### src/rtl/gpio_in_capture14.sv
// gpio_in_capture14: pad-input capture for the GPIO14 block.
// Two-flop synchronizer, optional per-pin debounce filter (GPIO_DEBOUNCE_EN),
// qualified rise/fall detection into a W1C interrupt status and a level irq.
module gpio_in_capture14 #(
  parameter int GPIO_WIDTH      = 16,
  parameter int DEBOUNCE_CYCLES = 4
) (
  input  logic                  pclk14,
  input  logic                  n_p_reset14,
  input  logic [GPIO_WIDTH-1:0] gpio_pin_in14,
  input  logic [GPIO_WIDTH-1:0] n_gpio_pin_oe14,
  input  logic [GPIO_WIDTH-1:0] int_rise_en,
  input  logic [GPIO_WIDTH-1:0] int_fall_en,
  input  logic [GPIO_WIDTH-1:0] int_mask,
  input  logic [GPIO_WIDTH-1:0] status_clr,
  output logic [GPIO_WIDTH-1:0] pin_data,
  output logic [GPIO_WIDTH-1:0] int_status,
  output logic                  irq
);

  logic [GPIO_WIDTH-1:0] sync1;
  logic [GPIO_WIDTH-1:0] sync2;
  logic [GPIO_WIDTH-1:0] filt;
  logic [GPIO_WIDTH-1:0] next_filt;
  logic [GPIO_WIDTH-1:0] rise;
  logic [GPIO_WIDTH-1:0] fall;
  logic [GPIO_WIDTH-1:0] edge_evt;

  // Two-stage synchronizer, nothing between the stages
  always_ff @(posedge pclk14) begin
    if (!n_p_reset14) begin
      sync1 <= '0;
      sync2 <= '0;
    end else begin
      sync1 <= gpio_pin_in14;
      sync2 <= sync1;
    end
  end

`ifdef GPIO_DEBOUNCE_EN
  localparam int CNT_W = $clog2(DEBOUNCE_CYCLES);

  logic [CNT_W-1:0] cnt      [GPIO_WIDTH];
  logic [CNT_W-1:0] cnt_next [GPIO_WIDTH];

  // Per-pin stability counter: accept sync2 after DEBOUNCE_CYCLES differing samples
  always_comb begin
    next_filt = filt;
    for (int unsigned i = 0; i < GPIO_WIDTH; i++) begin
      cnt_next[i] = '0;
      if (sync2[i] != filt[i]) begin
        if (cnt[i] == CNT_W'(DEBOUNCE_CYCLES - 1)) begin
          next_filt[i] = sync2[i];
        end else begin
          cnt_next[i] = cnt[i] + 1'b1;
        end
      end
    end
  end

  // Debounce counter registers; reset discards any pending count
  always_ff @(posedge pclk14) begin
    for (int unsigned i = 0; i < GPIO_WIDTH; i++) begin
      if (!n_p_reset14) begin
        cnt[i] <= '0;
      end else begin
        cnt[i] <= cnt_next[i];
      end
    end
  end
`else
  assign next_filt = sync2;
`endif

  // Edges are taken from the filter transition itself, so status lands with pin_data
  assign rise     = ~filt & next_filt & int_rise_en;
  assign fall     = filt & ~next_filt & int_fall_en;
  assign edge_evt = (rise | fall) & n_gpio_pin_oe14;

  // Filter output and sticky W1C status (a new event beats a same-cycle clear)
  always_ff @(posedge pclk14) begin
    if (!n_p_reset14) begin
      filt       <= '0;
      int_status <= '0;
    end else begin
      filt       <= next_filt;
      int_status <= (int_status & ~status_clr) | edge_evt;
    end
  end

  assign pin_data = filt;
  assign irq      = |(int_status & int_mask);

endmodule
### config.mk
export PLATFORM = ihp-sg13g2
export DESIGN_NAME = gpio_in_capture14
export DESIGN_NICKNAME = d
export VERILOG_FILES = /design/src/rtl/gpio_in_capture14.sv
export SDC_FILE = /design/constraint.sdc
export NUM_CORES = 1
export LEC_CHECK = 0
export ABC_CLOCK_PERIOD_IN_PS = 800
export BUFFER_PORTS_ARGS = -buffer_cell sg13g2_buf_2
export CAP_MARGIN = 20
export CORE_ASPECT_RATIO = 0.9
export CORE_MARGIN = 24
export CORE_UTILIZATION = 49
export CTS_BUF_LIST = sg13g2_buf_2 sg13g2_buf_4 sg13g2_buf_8
export DETAILED_ROUTE_END_ITERATION = 16
export GPL_TIMING_DRIVEN = 0
export HOLD_SLACK_MARGIN = 0.12
export PLACE_DENSITY_LB_ADDON = 0.2
export SETUP_SLACK_MARGIN = 0.3
export SLEW_MARGIN = 0
export SYNTH_ARGS = -nofsm -noshare
export SYNTH_HDL_FRONTEND = slang
export SYNTH_SLANG_ARGS = --single-unit
### constraint.sdc
create_clock -name pclk14 -period 0.8 [get_ports pclk14]
set_input_delay 0.04 -clock pclk14 [delete_from_list [all_inputs] [get_ports pclk14]]
set_output_delay 0.04 -clock pclk14 [all_outputs]
set_load 0.05 [all_outputs]
==> run_results.csv, run 1 <==
group,metric,value,unit
run,cap_viol_max_count,0,
worst_setup_path,critical_path.startpoint_type,"register",
global_route,globalRouteOverflowTotal,0,
pwr,power.share.clock,0.340,
sta,grt_setup_unrepaired,"true",
min_path,min-delay-path-class,"input pin to register",
pwr,areal_power_density_over_the_cells,919,mW/mm^2
final_layout,layout_common_cells,"109 x sg13g2_buf_2, 71 x sg13g2_dlygate4sd3_1, 64 x sg13g2_tiehi",
floorplanning,std_cell_core_area,0.00954,sq mm
routing,antenna_violating_nets_post_route,0,
final_layout,mostFrequentLayoutCell,"sg13g2_buf_2",
final_layout,layout-drive-gt1-share,0.420,
sta,period_needed,1.18,ns
worst_setup_path,critical_path_arrival,1.14,ns
global_route,first_pass_grt_wire_length,26100,microns
global_route,first_global_vias,3023,
global_route,antenna_found_initial,0,
routing,dr_total_vias,3324,
final_layout,areaGrowthSynthToFinish,83.7,%
pwr,p_comb_frac,0.113,
routing,wl_metal3,7700,microns
pwr,swShare,0.183,
worst_setup_path,required,0.76,ns
routing,drc,0,
clock_tree,clkSlewWorstSetupHoldPaths,0.03,ns
placement,dpl_worst_slack,0.0199,ns
routing,route.detailed.vias_per_inst,6.16,
yosys,synthesis.yosys.warnings,1,
routing,detailedRoute.firstPassIterationCount,4,
floorplanning,dieHeight,143,microns
clock_tree,tritoncts,"built",
worst_setup_path,worstSetupPathType,"register to primary output",
worst_setup_path,r2r_depth,4,
sta,tightestPinTransition,0.242,ns
sta,max_freq,849,MHz
sta,setup_viol,1,
global_route,grt.total_usage,0.115,
sta,max_fanout_violation_count,1,
worst_setup_path,setup.reg_to_reg.worst_slack,0.02,ns
routing,detail_route.wl_per_cell,39.5,microns
routing,routed_wire_length,21300,microns
sta,setup_tns,-0.378,ns
floorplanning,initial_utilization,0.514,
placement,gp_routability_congestion,0.605,
sta,finalCritPeriodShare,1.47,
sta,final_critical_path_setup_slack,-0.378,ns
yosys,ys_ff_latch,64,
routing,wirelength_metal2,10700,microns
floorplanning,core.rowCount,24,
outcome,status,"complete, but fails checks",
pwr,internal_power,6.76,mW
floorplanning,dieArea,0.0219,sq mm
pwr,vdd.ir_drop.worst,16.6,mV
sta,worst_hold_slack,0.00352,ns
routing,detail_route.iter0.violations,460,
worst_setup_path,timing.critical_path.fanout_max,3,
pwr,power.net_switching,1.51,mW
yosys,synthesis.area_per_instance,21.4,sq um
sta,timing.final.hold_violations,0,
pwr,report.power.total,8.27,mW
pwr,p_leak,164,nW
clock_tree,cts_made_buffers,17,
floorplanning,fp.dieW,153,microns
worst_setup_path,crit_reg_reg_startpoint,"pin_data[3]$_SDFF_PN0_",
yosys,netlist_instances,229,
yosys,synth-seq-area-share,0.640,
clock_tree,clock_tree.buffer_depth,2,
placement,io_buffer_count,129,
clock_tree,clock_sink_count,64,
worst_setup_path,worst_setup_path_endpoint,"irq",
placement,hpwl_after_dpl,9970,microns
worst_setup_path,critPathCaptureType,"primary output",
worst_setup_path,worstSetupStartpoint,"int_status[3]$_SDFF_PN0_",
outcome,failed_checks,"max-fanout violations, negative setup slack",
min_path,min_delay_path_depth,4,
floorplanning,floorplan.io_pins,131,
pwr,power_frac_seq,0.547,
final_layout,antenna-diode-count,0,
floorplanning,floorplan.tapcells,0,
routing,metal4WireLength,2790,microns
yosys,syn-cell-area,0.00490,sq mm
sta,slew_violations,0,
global_route,grt_max_degree,17,
final_layout,fin_nets,630,
worst_setup_path,critical_path.reg2reg.endpoint,"int_status[3]$_SDFF_PN0_",
yosys,yosysUniqueCellTypes,12,
clock_tree,clockRootBuffer,"sg13g2_buf_4",
sta,layout_skew,0.00398,ns
clock_tree,clk_latency,0.33,ns
clock_tree,htree_levels,4,
sta,max_slew_margin,0.904,
power groups by stage:
stage | combinational, mW | clock [mW] | sequential (mW)
finish | 0.934 | 2.81 | 4.53
global route | 0.972 | 2.96 | 4.53
CTS | 0.809 | 2.68 | 4.51
detailed placement | 0.528 | 0 | 4.54
global placement | 0.506 | 0 | 4.54
floorplan | 0.237 | 0 | 4.59
how the worst min path moves through the flow:
stage,startpoint,end
after floorplan,gpio_pin_in14[1],sync1[1]$_SDFF_PN0_
after global placement,gpio_pin_in14[1],sync1[1]$_SDFF_PN0_
after detailed placement,gpio_pin_in14[13],sync1[13]$_SDFF_PN0_
after CTS,n_p_reset14,int_status[7]$_SDFF_PN0_
after global routing,n_p_reset14,int_status[1]$_SDFF_PN0_
final,n_p_reset14,int_status[1]$_SDFF_PN0_
critical path: stages (launching register included):
cell	delay, ns
sg13g2_dfrbpq_2	0.22
sg13g2_a22oi_1	0.13
sg13g2_nand4_1	0.18
sg13g2_or2_2	0.19
sg13g2_buf_8	0.10
routing by layer:
layer   up-vias  part of all wire  GRT usage
Metal5        -            0.0061          0
Metal2     1606              0.50      0.329
Metal1     1380                 -          -
Metal3      318              0.36      0.146
Metal4       20              0.13     0.0119
logic make-up after synthesis:
family	after synthesis	share of synthesized area
buffers and inverters	9	0.0566
AND/OR/NAND/NOR	115	0.220
other	1	0.00148
AO/OA/AOI/OAI	40	0.0827
flip-flops	64	0.640
synthesized netlist by cell type:
cell              n  area (sq um)
sg13g2_buf_8      6           142
sg13g2_buf_16     3           136
sg13g2_dfrbpq_1  64          3140
sg13g2_tiehi      1          7.26
sg13g2_and2_1    48           435
sg13g2_nand4_1    2          21.8
sg13g2_or2_1      1          9.07
sg13g2_nor2b_1   32           290
sg13g2_nand3b_1  16           203
sg13g2_a22oi_1   24           260
sg13g2_o21ai_1   16           145
sg13g2_nand2_1   16           116
metrics by stage:
stage / std cells / cell area [sq um] / util
6_report: 540 / 9000 / 0.944
5_1_grt: 540 / 9000 / 0.944
4_1_cts: 536 / 8850 / 0.928
3_5_place_dp: 429 / 6650 / 0.697
3_3_place_gp: 421 / 6590 / 0.691
2_1_floorplan: 292 / 5420 / -
final cells by class:
cell class / count / area [sq um]
repair buffers: 221 / 3030
clock buffers: 27 / 483
tie cells: 64 / 464
plain buffers: 9 / 278
flip-flops and latches: 64 / 3200
multi-input cells: 155 / 1550
fillers: 173 / 532
flip-flops by register name, summed over array words and instances, names as in the netlist:
signal	flops
int_status	16
sync1	16
pin_data	16
next_filt	16
repair_timing:
action	in CTS	in global routing
resized for setup	73	27
endpoints found under the hold margin	41	35
setup buffers	9	4
hold buffers	71	2
pin swaps	8	24
endpoints found under the setup margin	49	65
Power figures use the tool's default switching activity.
==> run 2: changes to the inputs <==
- ABC_AREA: not set -> 1
- CORE_UTILIZATION: 49 -> 51
- CTS_CLUSTER_DIAMETER: not set -> 100
==> run 2 against run 1 <==
The run now fails in global routing. Synthesized cell count is 52% higher. Area after synthesis rose by 11%.
==> run_results.csv, run 2 <==
group,metric,value,unit
outcome,status,"aborted with a tool error",
outcome,failed_stage,"global routing",
outcome,tool.error,"[ERROR DPL-0033] detailed placement checks failed during check placement.",
clock_tree,clockRootBuffer,"sg13g2_buf_4",
global_route,grt_max_degree,17,
floorplanning,initial_utilization,0.530,
yosys,ys_ff_latch,64,
placement,cell_area_after_placement,0.00723,sq mm
floorplanning,core.rowCount,25,
yosys,synth_top_cells_by_count,"118 x sg13g2_nand2_1, 64 x sg13g2_dfrbpq_1, 63 x sg13g2_inv_1",
placement,hpwl_after_dpl,10400,microns
yosys,synth-seq-area-share,0.577,
yosys,synthesis.area_per_instance,15.7,sq um
floorplanning,fp.dieW,157,microns
yosys,synthesis.yosys.warnings,1,
yosys,most_used_flip_flop_cell_after_synthesis,"sg13g2_dfrbpq_1",
global_route,antenna_found_initial,0,
clock_tree,htree_levels,4,
clock_tree,clock_tree.buffer_depth,2,
yosys,post-synth-top-area-fraction,0.577,
clock_tree,clock_sink_count,64,
floorplanning,dieHeight,146,microns
yosys,netlist_instances,347,
yosys,yosysTopAreaCell,"sg13g2_dfrbpq_1",
yosys,synth_most_common_cell,"sg13g2_nand2_1",
clock_tree,cts_made_buffers,17,
placement,gp_routability_congestion,0.553,
floorplanning,floorplan.io_pins,131,
yosys,ys_top_cells_by_area,"sg13g2_dfrbpq_1 58%, sg13g2_nand2_1 16%, sg13g2_inv_1 6.3%",
placement,io_buffer_count,129,
yosys,syn-cell-area,0.00543,sq mm
yosys,yosysUniqueCellTypes,15,
run 2: cell types whose count changed after synthesis, moves of 24 or more:
cell / change
sg13g2_nor2b_1: -32
sg13g2_inv_1: +63
sg13g2_a22oi_1: -24
sg13g2_nand2_1: +102
sg13g2_and2_1: -47
run 2: logic make-up after synthesis:
logic type	after synthesis	share of synthesized area
AO/OA/AOI/OAI	16	0.0267
buffers and inverters	91	0.137
flip-flops	64	0.577
AND/OR/NAND/NOR	175	0.258
other	1	0.00134
run 2: through the flow:
stage	utilization	setup TNS, ns	hold slack (ns)	std cells	setup WS [ns]
2_1_floorplan	-	0	0.119	410	0.134
3_5_place_dp	0.705	-4.04	0.186	545	-0.265
4_1_cts	0.932	-2.06	-0.0228	657	-0.205
3_3_place_gp	0.701	0	0.185	539	0.100
run 2: what timing repair did:
| item | in CTS |
|---|---|
| endpoints found under the hold margin | 47 |
| resized for setup | 119 |
| pin swaps | 29 |
| endpoints found under the setup margin | 65 |
| hold buffers | 66 |
| setup buffers | 17 |
| cloned | 0 |
==> run 3: changes to the inputs <==
- CORE_ASPECT_RATIO: 0.9 -> not set
- CORE_UTILIZATION: 51 -> 40
- CTS_BUF_LIST: sg13g2_buf_2 sg13g2_buf_4 sg13g2_buf_8 -> not set
- CTS_CLUSTER_DIAMETER: 100 -> not set
- HOLD_SLACK_MARGIN: 0.12 -> not set
- PLACE_DENSITY_LB_ADDON: 0.2 -> 0.15
- SETUP_SLACK_MARGIN: 0.3 -> not set
==> run 3 against run 2 <==
The flow now finishes, with violations (max-fanout violations, negative setup slack). Synthesized cell count did not move. Area after synthesis did not move.
==> run_results.csv, run 3 <==
group,metric,value,unit
outcome,status,"complete, but fails checks",
final_layout,final_cell_count_no_fill,649,
sta,slew_violations,0,
placement,gp_routability_congestion,0.546,
placement,placedCellCount,545,
yosys,yosys-mux-area-fraction,0,
sta,max_freq,1020,MHz
yosys,ys_top_cells_by_area,"sg13g2_dfrbpq_1 58%, sg13g2_nand2_1 16%, sg13g2_inv_1 6.3%",
yosys,largest_family_of_logic_cells_by_synthesized_area,"simple AND/OR/NAND/NOR gates",
final_layout,finish.instance_area,0.00907,sq mm
final_layout,antenna-diode-count,0,
clock_tree,clock_sink_count,64,
final_layout,layout_common_cells,"129 x sg13g2_buf_2, 103 x sg13g2_nand2_1, 80 x sg13g2_dlygate4sd3_1",
clock_tree,clk_latency,0.33,ns
yosys,netlist_instances,347,
final_layout,layout.core_utilization,0.688,
routing,drc,0,
yosys,ys_ff_latch,64,
placement,io_buffer_count,129,
routing,antenna_violating_nets_post_route,0,
final_layout,filler_cell_count,629,
yosys,synthesis.yosys.warnings,1,
routing,route.detailed.vias_per_inst,4.36,
clock_tree,clock_tree.buffer_depth,2,
min_path,min-delay-path-class,"input pin to register",
routing,metal4WireLength,316,microns
yosys,post_synth_xor_area_fraction,0,
clock_tree,cts_made_buffers,17,
yosys,synth-seq-area-share,0.577,
floorplanning,dieHeight,165,microns
routing,wl_metal3,5100,microns
pwr,areal_power_density_over_the_cells,849,mW/mm^2
routing,detail_route.wl_per_cell,21.4,microns
sta,grt_setup_unrepaired,"true",
routing,detail_route.iter0.violations,91,
global_route,antenna_found_initial,0,
sta,layout_skew,0.00325,ns
sta,max_slew_margin,0.873,
sta,final_critical_path_setup_slack,-0.182,ns
global_route,first_pass_grt_wire_length,20100,microns
final_layout,mostFrequentLayoutCell,"sg13g2_buf_2",
floorplanning,std_cell_core_area,0.0132,sq mm
pwr,vdd.ir_drop.worst,18.4,mV
final_layout,areaGrowthSynthToFinish,66.8,%
routing,routed_wire_length,13900,microns
routing,dr_total_vias,2830,
sta,period_needed,0.982,ns
clock_tree,clkSlewWorstSetupHoldPaths,0.03,ns
yosys,yosysTopAreaCell,"sg13g2_dfrbpq_1",
worst_setup_path,worstSetupPathType,"register to primary output",
worst_setup_path,critical_path_arrival,0.94,ns
worst_setup_path,critical_path.startpoint_type,"register",
floorplanning,fp.dieW,165,microns
sta,max_fanout_violation_count,1,
clock_tree,clockRootBuffer,"sg13g2_buf_4",
sta,timing.final.hold_violations,0,
pwr,p_leak,339,nW
floorplanning,initial_utilization,0.413,
worst_setup_path,setup.reg_to_reg.worst_slack,0.16,ns
final_layout,fin_nets,749,
floorplanning,floorplan.tapcells,0,
floorplanning,floorplan.io_pins,131,
routing,wirelength_metal2,8470,microns
outcome,failed_checks,"max-fanout violations, negative setup slack",
floorplanning,dieArea,0.0271,sq mm
worst_setup_path,required,0.76,ns
yosys,yosysUniqueCellTypes,15,
placement,cell_area_after_placement,0.00711,sq mm
floorplanning,core.rowCount,30,
sta,tightestPinTransition,0.317,ns
global_route,globalRouteOverflowTotal,0,
placement,hpwl_after_dpl,10200,microns
yosys,synth-compound-area-share,0.0267,
yosys,most_used_flip_flop_cell_after_synthesis,"sg13g2_dfrbpq_1",
final_layout,layout-drive-gt1-share,0.359,
yosys,yosys.area_share.simple,0.258,
yosys,post-synth-top-area-fraction,0.577,
global_route,grt_max_degree,17,
global_route,grt.total_usage,0.0694,
clock_tree,tritoncts,"built",
yosys,synth_top_cells_by_count,"118 x sg13g2_nand2_1, 64 x sg13g2_dfrbpq_1, 63 x sg13g2_inv_1",
clock_tree,htree_levels,4,
global_route,first_global_vias,2891,
worst_setup_path,timing.critical_path.fanout_max,3,
worst_setup_path,critPathCaptureType,"primary output",
sta,finalCritPeriodShare,1.23,
run,cap_viol_max_count,0,
yosys,synth_most_common_cell,"sg13g2_nand2_1",
sta,setup_viol,1,
routing,detailedRoute.firstPassIterationCount,4,
yosys,syn-cell-area,0.00543,sq mm
yosys,synthesis.area_per_instance,15.7,sq um
## run 3: worst max-delay path, cell delays in order, from the launching register on
cell	delay [ns]
sg13g2_dfrbpq_1	0.19
sg13g2_nand2_1	0.04
sg13g2_nand2_1	0.05
sg13g2_inv_1	0.05
sg13g2_nand2_2	0.06
sg13g2_nor2_2	0.07
sg13g2_nand2_2	0.07
sg13g2_buf_8	0.10
## run 3: logic make-up after synthesis
| family | Yosys count |
|---|---|
| other cells | 1 |
| simple gates | 175 |
| buf+inv | 91 |
| compound gates | 16 |
| flops | 64 |
## run 3: path summary, 6_finish.rpt
path	startpoint	cells after the start	endpoint
setup / recovery	int_status[0]$_SDFF_PN0_	7	irq
hold / removal	int_fall_en[6]	5	int_status[6]$_SDFF_PN0_
setup reg to reg	next_filt[5]$_SDFF_PN0_	5	int_status[5]$_SDFF_PN0_
hold reg to reg	sync1[9]$_SDFF_PN0_	2	next_filt[9]$_SDFF_PN0_
## run 3: report_power, final
part | switching [mW] | total (mW) | internal, mW
registers | 0.0425 | 4.50 | 4.46
logic | 0.341 | 0.853 | 0.511
clock network | 0.842 | 2.34 | 1.50
total | 1.23 | 7.70 | 6.47
## run 3: per-layer routing
| metal | part of all wire | up-vias | GRT usage |
|---|---|---|---|
| Metal1 | - | 1594 | - |
| Metal2 | 0.61 | 1184 | 0.193 |
| Metal3 | 0.37 | 52 | 0.0959 |
| Metal4 | 0.023 | 0 | 0 |
| Metal5 | 0 | - | 0 |
## run 3: area by class of cell
cell class                 instances  area, sq um  area share
timing repair buffer             222         2690       0.297
clock buffer                      17          392      0.0432
multi-input combinational        191         1610       0.178
buffer                             7          243      0.0268
tie                               64          464      0.0512
inverter                          84          499      0.0550
sequential                        64         3160       0.349
## run 3: metrics by stage
step | setup TNS, ns | hold slack (ns) | setup slack, ns | total power, mW
finish | -0.182 | 0.00292 | -0.182 | 7.70
global route | -0.257 | 0.00281 | -0.253 | 7.96
CTS | -0.972 | 0.000956 | -0.206 | 7.73
detailed placement | -4.14 | 0.188 | -0.273 | 5.10
global placement | 0 | 0.184 | 0.0600 | 5.07
floorplan | 0 | 0.119 | 0.0543 | 4.84
## run 3: timing repair
item	CTS	global route
setup endpoints to repair	1	15
pin swaps	6	8
setup buffers	4	4
endpoints found under the hold margin	36	0
gates resized for setup	18	35
hold buffers	81	0
==> run 4: changes to the inputs <==
- CORE_UTILIZATION: 40 -> 50
==> run 4 against run 3 <==
The run still ends with max-fanout violations, negative setup slack unresolved. Clock skew rose by 0.00083 ns. Final cell count fell by 0.31%. Largest cell class unchanged. Sequential power barely moved. Hold slack got worse by 0.0016 ns. Register-to-register slack got worse by 0.04 ns. Fmax fell by 3.4%. Power rose by 0.50%. Via count rose by 8.2%.
==> run_results.csv, run 4 (synthesized netlist as in run 3, its figures left out) <==
group,metric,value,unit
worst_setup_path,required,0.76,ns
worst_setup_path,critical_path_arrival,0.98,ns
final_layout,layout-drive-gt1-share,0.351,
clock_tree,tritoncts,"built",
min_path,min-delay-path-class,"input pin to register",
clock_tree,clock_sink_count,64,
sta,layout_skew,0.00408,ns
routing,detailedRoute.firstPassIterationCount,5,
worst_setup_path,cp_slowest_cell,"sg13g2_dfrbpq_2",
worst_setup_path,worstSetupPathType,"register to primary output",
placement,hpwl_after_dpl,10200,microns
final_layout,combined_flip_flop_and_latch_cell_area,0.00316,sq mm
routing,metal4WireLength,692,microns
sta,tightestPinTransition,0.304,ns
sta,setup_viol,1,
floorplanning,dieHeight,152,microns
final_layout,antenna-diode-count,0,
floorplanning,initial_utilization,0.531,
global_route,first_global_vias,2998,
run,cap_viol_max_count,0,
floorplanning,std_cell_core_area,0.0102,sq mm
final_layout,areaGrowthSynthToFinish,66.0,%
global_route,globalRouteOverflowTotal,0,
sta,final_critical_path_setup_slack,-0.217,ns
clock_tree,clk_latency,0.33,ns
sta,max_slew_margin,0.879,
placement,gp_routability_congestion,0.588,
sta,max_fanout_violation_count,1,
floorplanning,dieArea,0.0232,sq mm
sta,grt_setup_unrepaired,"true",
routing,wirelength_metal2,9310,microns
placement,dpl_worst_slack,-0.281,ns
final_layout,filler_cell_count,311,
sta,finalCritPeriodShare,1.27,
final_layout,mostFrequentLayoutCell,"sg13g2_buf_2",
final_layout,total_area_of_multi_input_combinational_cells,0.00161,sq mm
worst_setup_path,crit_path_frequent_cell,"sg13g2_nand2_2",
clock_tree,clock_tree.buffer_depth,2,
routing,detail_route.iter0.violations,210,
sta,timing.final.hold_violations,0,
placement,placedCellCount,545,
routing,wl_metal3,5820,microns
worst_setup_path,critPathCaptureType,"primary output",
global_route,antenna_found_initial,0,
final_layout,final_cell_count_no_fill,647,
worst_setup_path,timing.critical_path.fanout_max,3,
routing,detail_route.wl_per_cell,24.5,microns
floorplanning,floorplan.tapcells,0,
sta,max_freq,983,MHz
outcome,failed_checks,"max-fanout violations, negative setup slack",
clock_tree,clkSlewWorstSetupHoldPaths,0.03,ns
worst_setup_path,chain_of_cells_forming_the_critical_path,"nand2_1, nand2_2, inv_1, nand2_2, nor2_2, nand2_2, buf_8",
outcome,status,"complete, but fails checks",
routing,routed_wire_length,15800,microns
floorplanning,floorplan.io_pins,131,
clock_tree,htree_levels,4,
routing,dr_total_vias,3061,
sta,period_needed,1.02,ns
final_layout,fin_nets,747,
routing,antenna_violating_nets_post_route,0,
pwr,vdd.ir_drop.worst,8.42,mV
clock_tree,clockRootBuffer,"sg13g2_buf_4",
placement,io_buffer_count,129,
sta,slew_violations,0,
worst_setup_path,crit_path_max_incr_delay,0.19,ns
final_layout,layout_common_cells,"126 x sg13g2_buf_2, 103 x sg13g2_nand2_1, 79 x sg13g2_dlygate4sd3_1",
clock_tree,cts_made_buffers,17,
floorplanning,core.rowCount,26,
global_route,first_pass_grt_wire_length,22000,microns
global_route,grt.total_usage,0.0878,
routing,drc,0,
worst_setup_path,critical_path.startpoint_type,"register",
floorplanning,fp.dieW,152,microns
pwr,p_leak,174,nW
pwr,areal_power_density_over_the_cells,858,mW/mm^2
routing,route.detailed.vias_per_inst,4.73,
global_route,grt_max_degree,17,
run 4: cell types whose count changed in the layout (fill, tap and decap cells not counted), sizes merged:
cell / change
dlygate4sd3: -1
dlygate4sd2: -1
run 4: layout make-up:
| type | instances | area share |
|---|---|---|
| sequential | 64 | 0.350 |
| timing repair buffer | 220 | 0.294 |
| multi-input combinational | 191 | 0.179 |
| inverter | 84 | 0.0555 |
| tie | 64 | 0.0515 |
| clock buffer | 17 | 0.0434 |
| buffer | 7 | 0.0269 |
run 4: timing repair:
| item | 4_1_cts | 5_1_grt |
|---|---|---|
| hold buffers | 79 | 0 |
| pin swaps | 6 | 5 |
| setup endpoints to repair | 1 | 14 |
| endpoints found under the hold margin | 36 | 0 |
| gates resized for setup | 19 | 27 |
| setup buffers | 5 | 1 |
run 4: worst paths after layout:
check	start	to	slack (ns)	cells after the start
worst min register to register	sync1[10]$_SDFF_PN0_	next_filt[10]$_SDFF_PN0_	0.26	2
worst max register to register	next_filt[1]$_SDFF_PN0_	int_status[1]$_SDFF_PN0_	0.12	5
worst min-delay path	int_fall_en[5]	int_status[5]$_SDFF_PN0_	0.001	5
worst max-delay path	int_status[11]$_SDFF_PN0_	irq	-0.22	7
run 4: where the power goes:
group	switching, mW	internal [mW]
logic	0.365	0.505
clock network	0.859	1.50
registers	0.0465	4.46
run 4: routing by layer:
metal   up-vias  global-route usage  part of all wire
Metal5        -                   0           0.00076
Metal4        2                   0             0.044
Metal3      121               0.119              0.37
Metal2     1340               0.248              0.59
Metal1     1598                   -                 -
run 4: per-stage QoR:
step	power (mW)	instance area, sq um	hold slack (ns)	utilization	setup TNS, ns
after global placement	5.06	7070	0.184	0.690	0
after detailed placement	5.09	7110	0.187	0.694	-3.95
after floorplan	4.84	5890	0.119	-	0
after global routing	7.99	9020	0.00482	0.881	-0.365
final	7.74	9020	0.00136	0.881	-0.217
after CTS	7.71	8900	0.000675	0.870	-0.266
run 4: worst max-delay path, delay by kind of cell, from the launching register on:
family,cells,cell delay [ns]
flip-flops,1,0.19
AND/OR/NAND/NOR,5,0.31
buffers and inverters,2,0.14
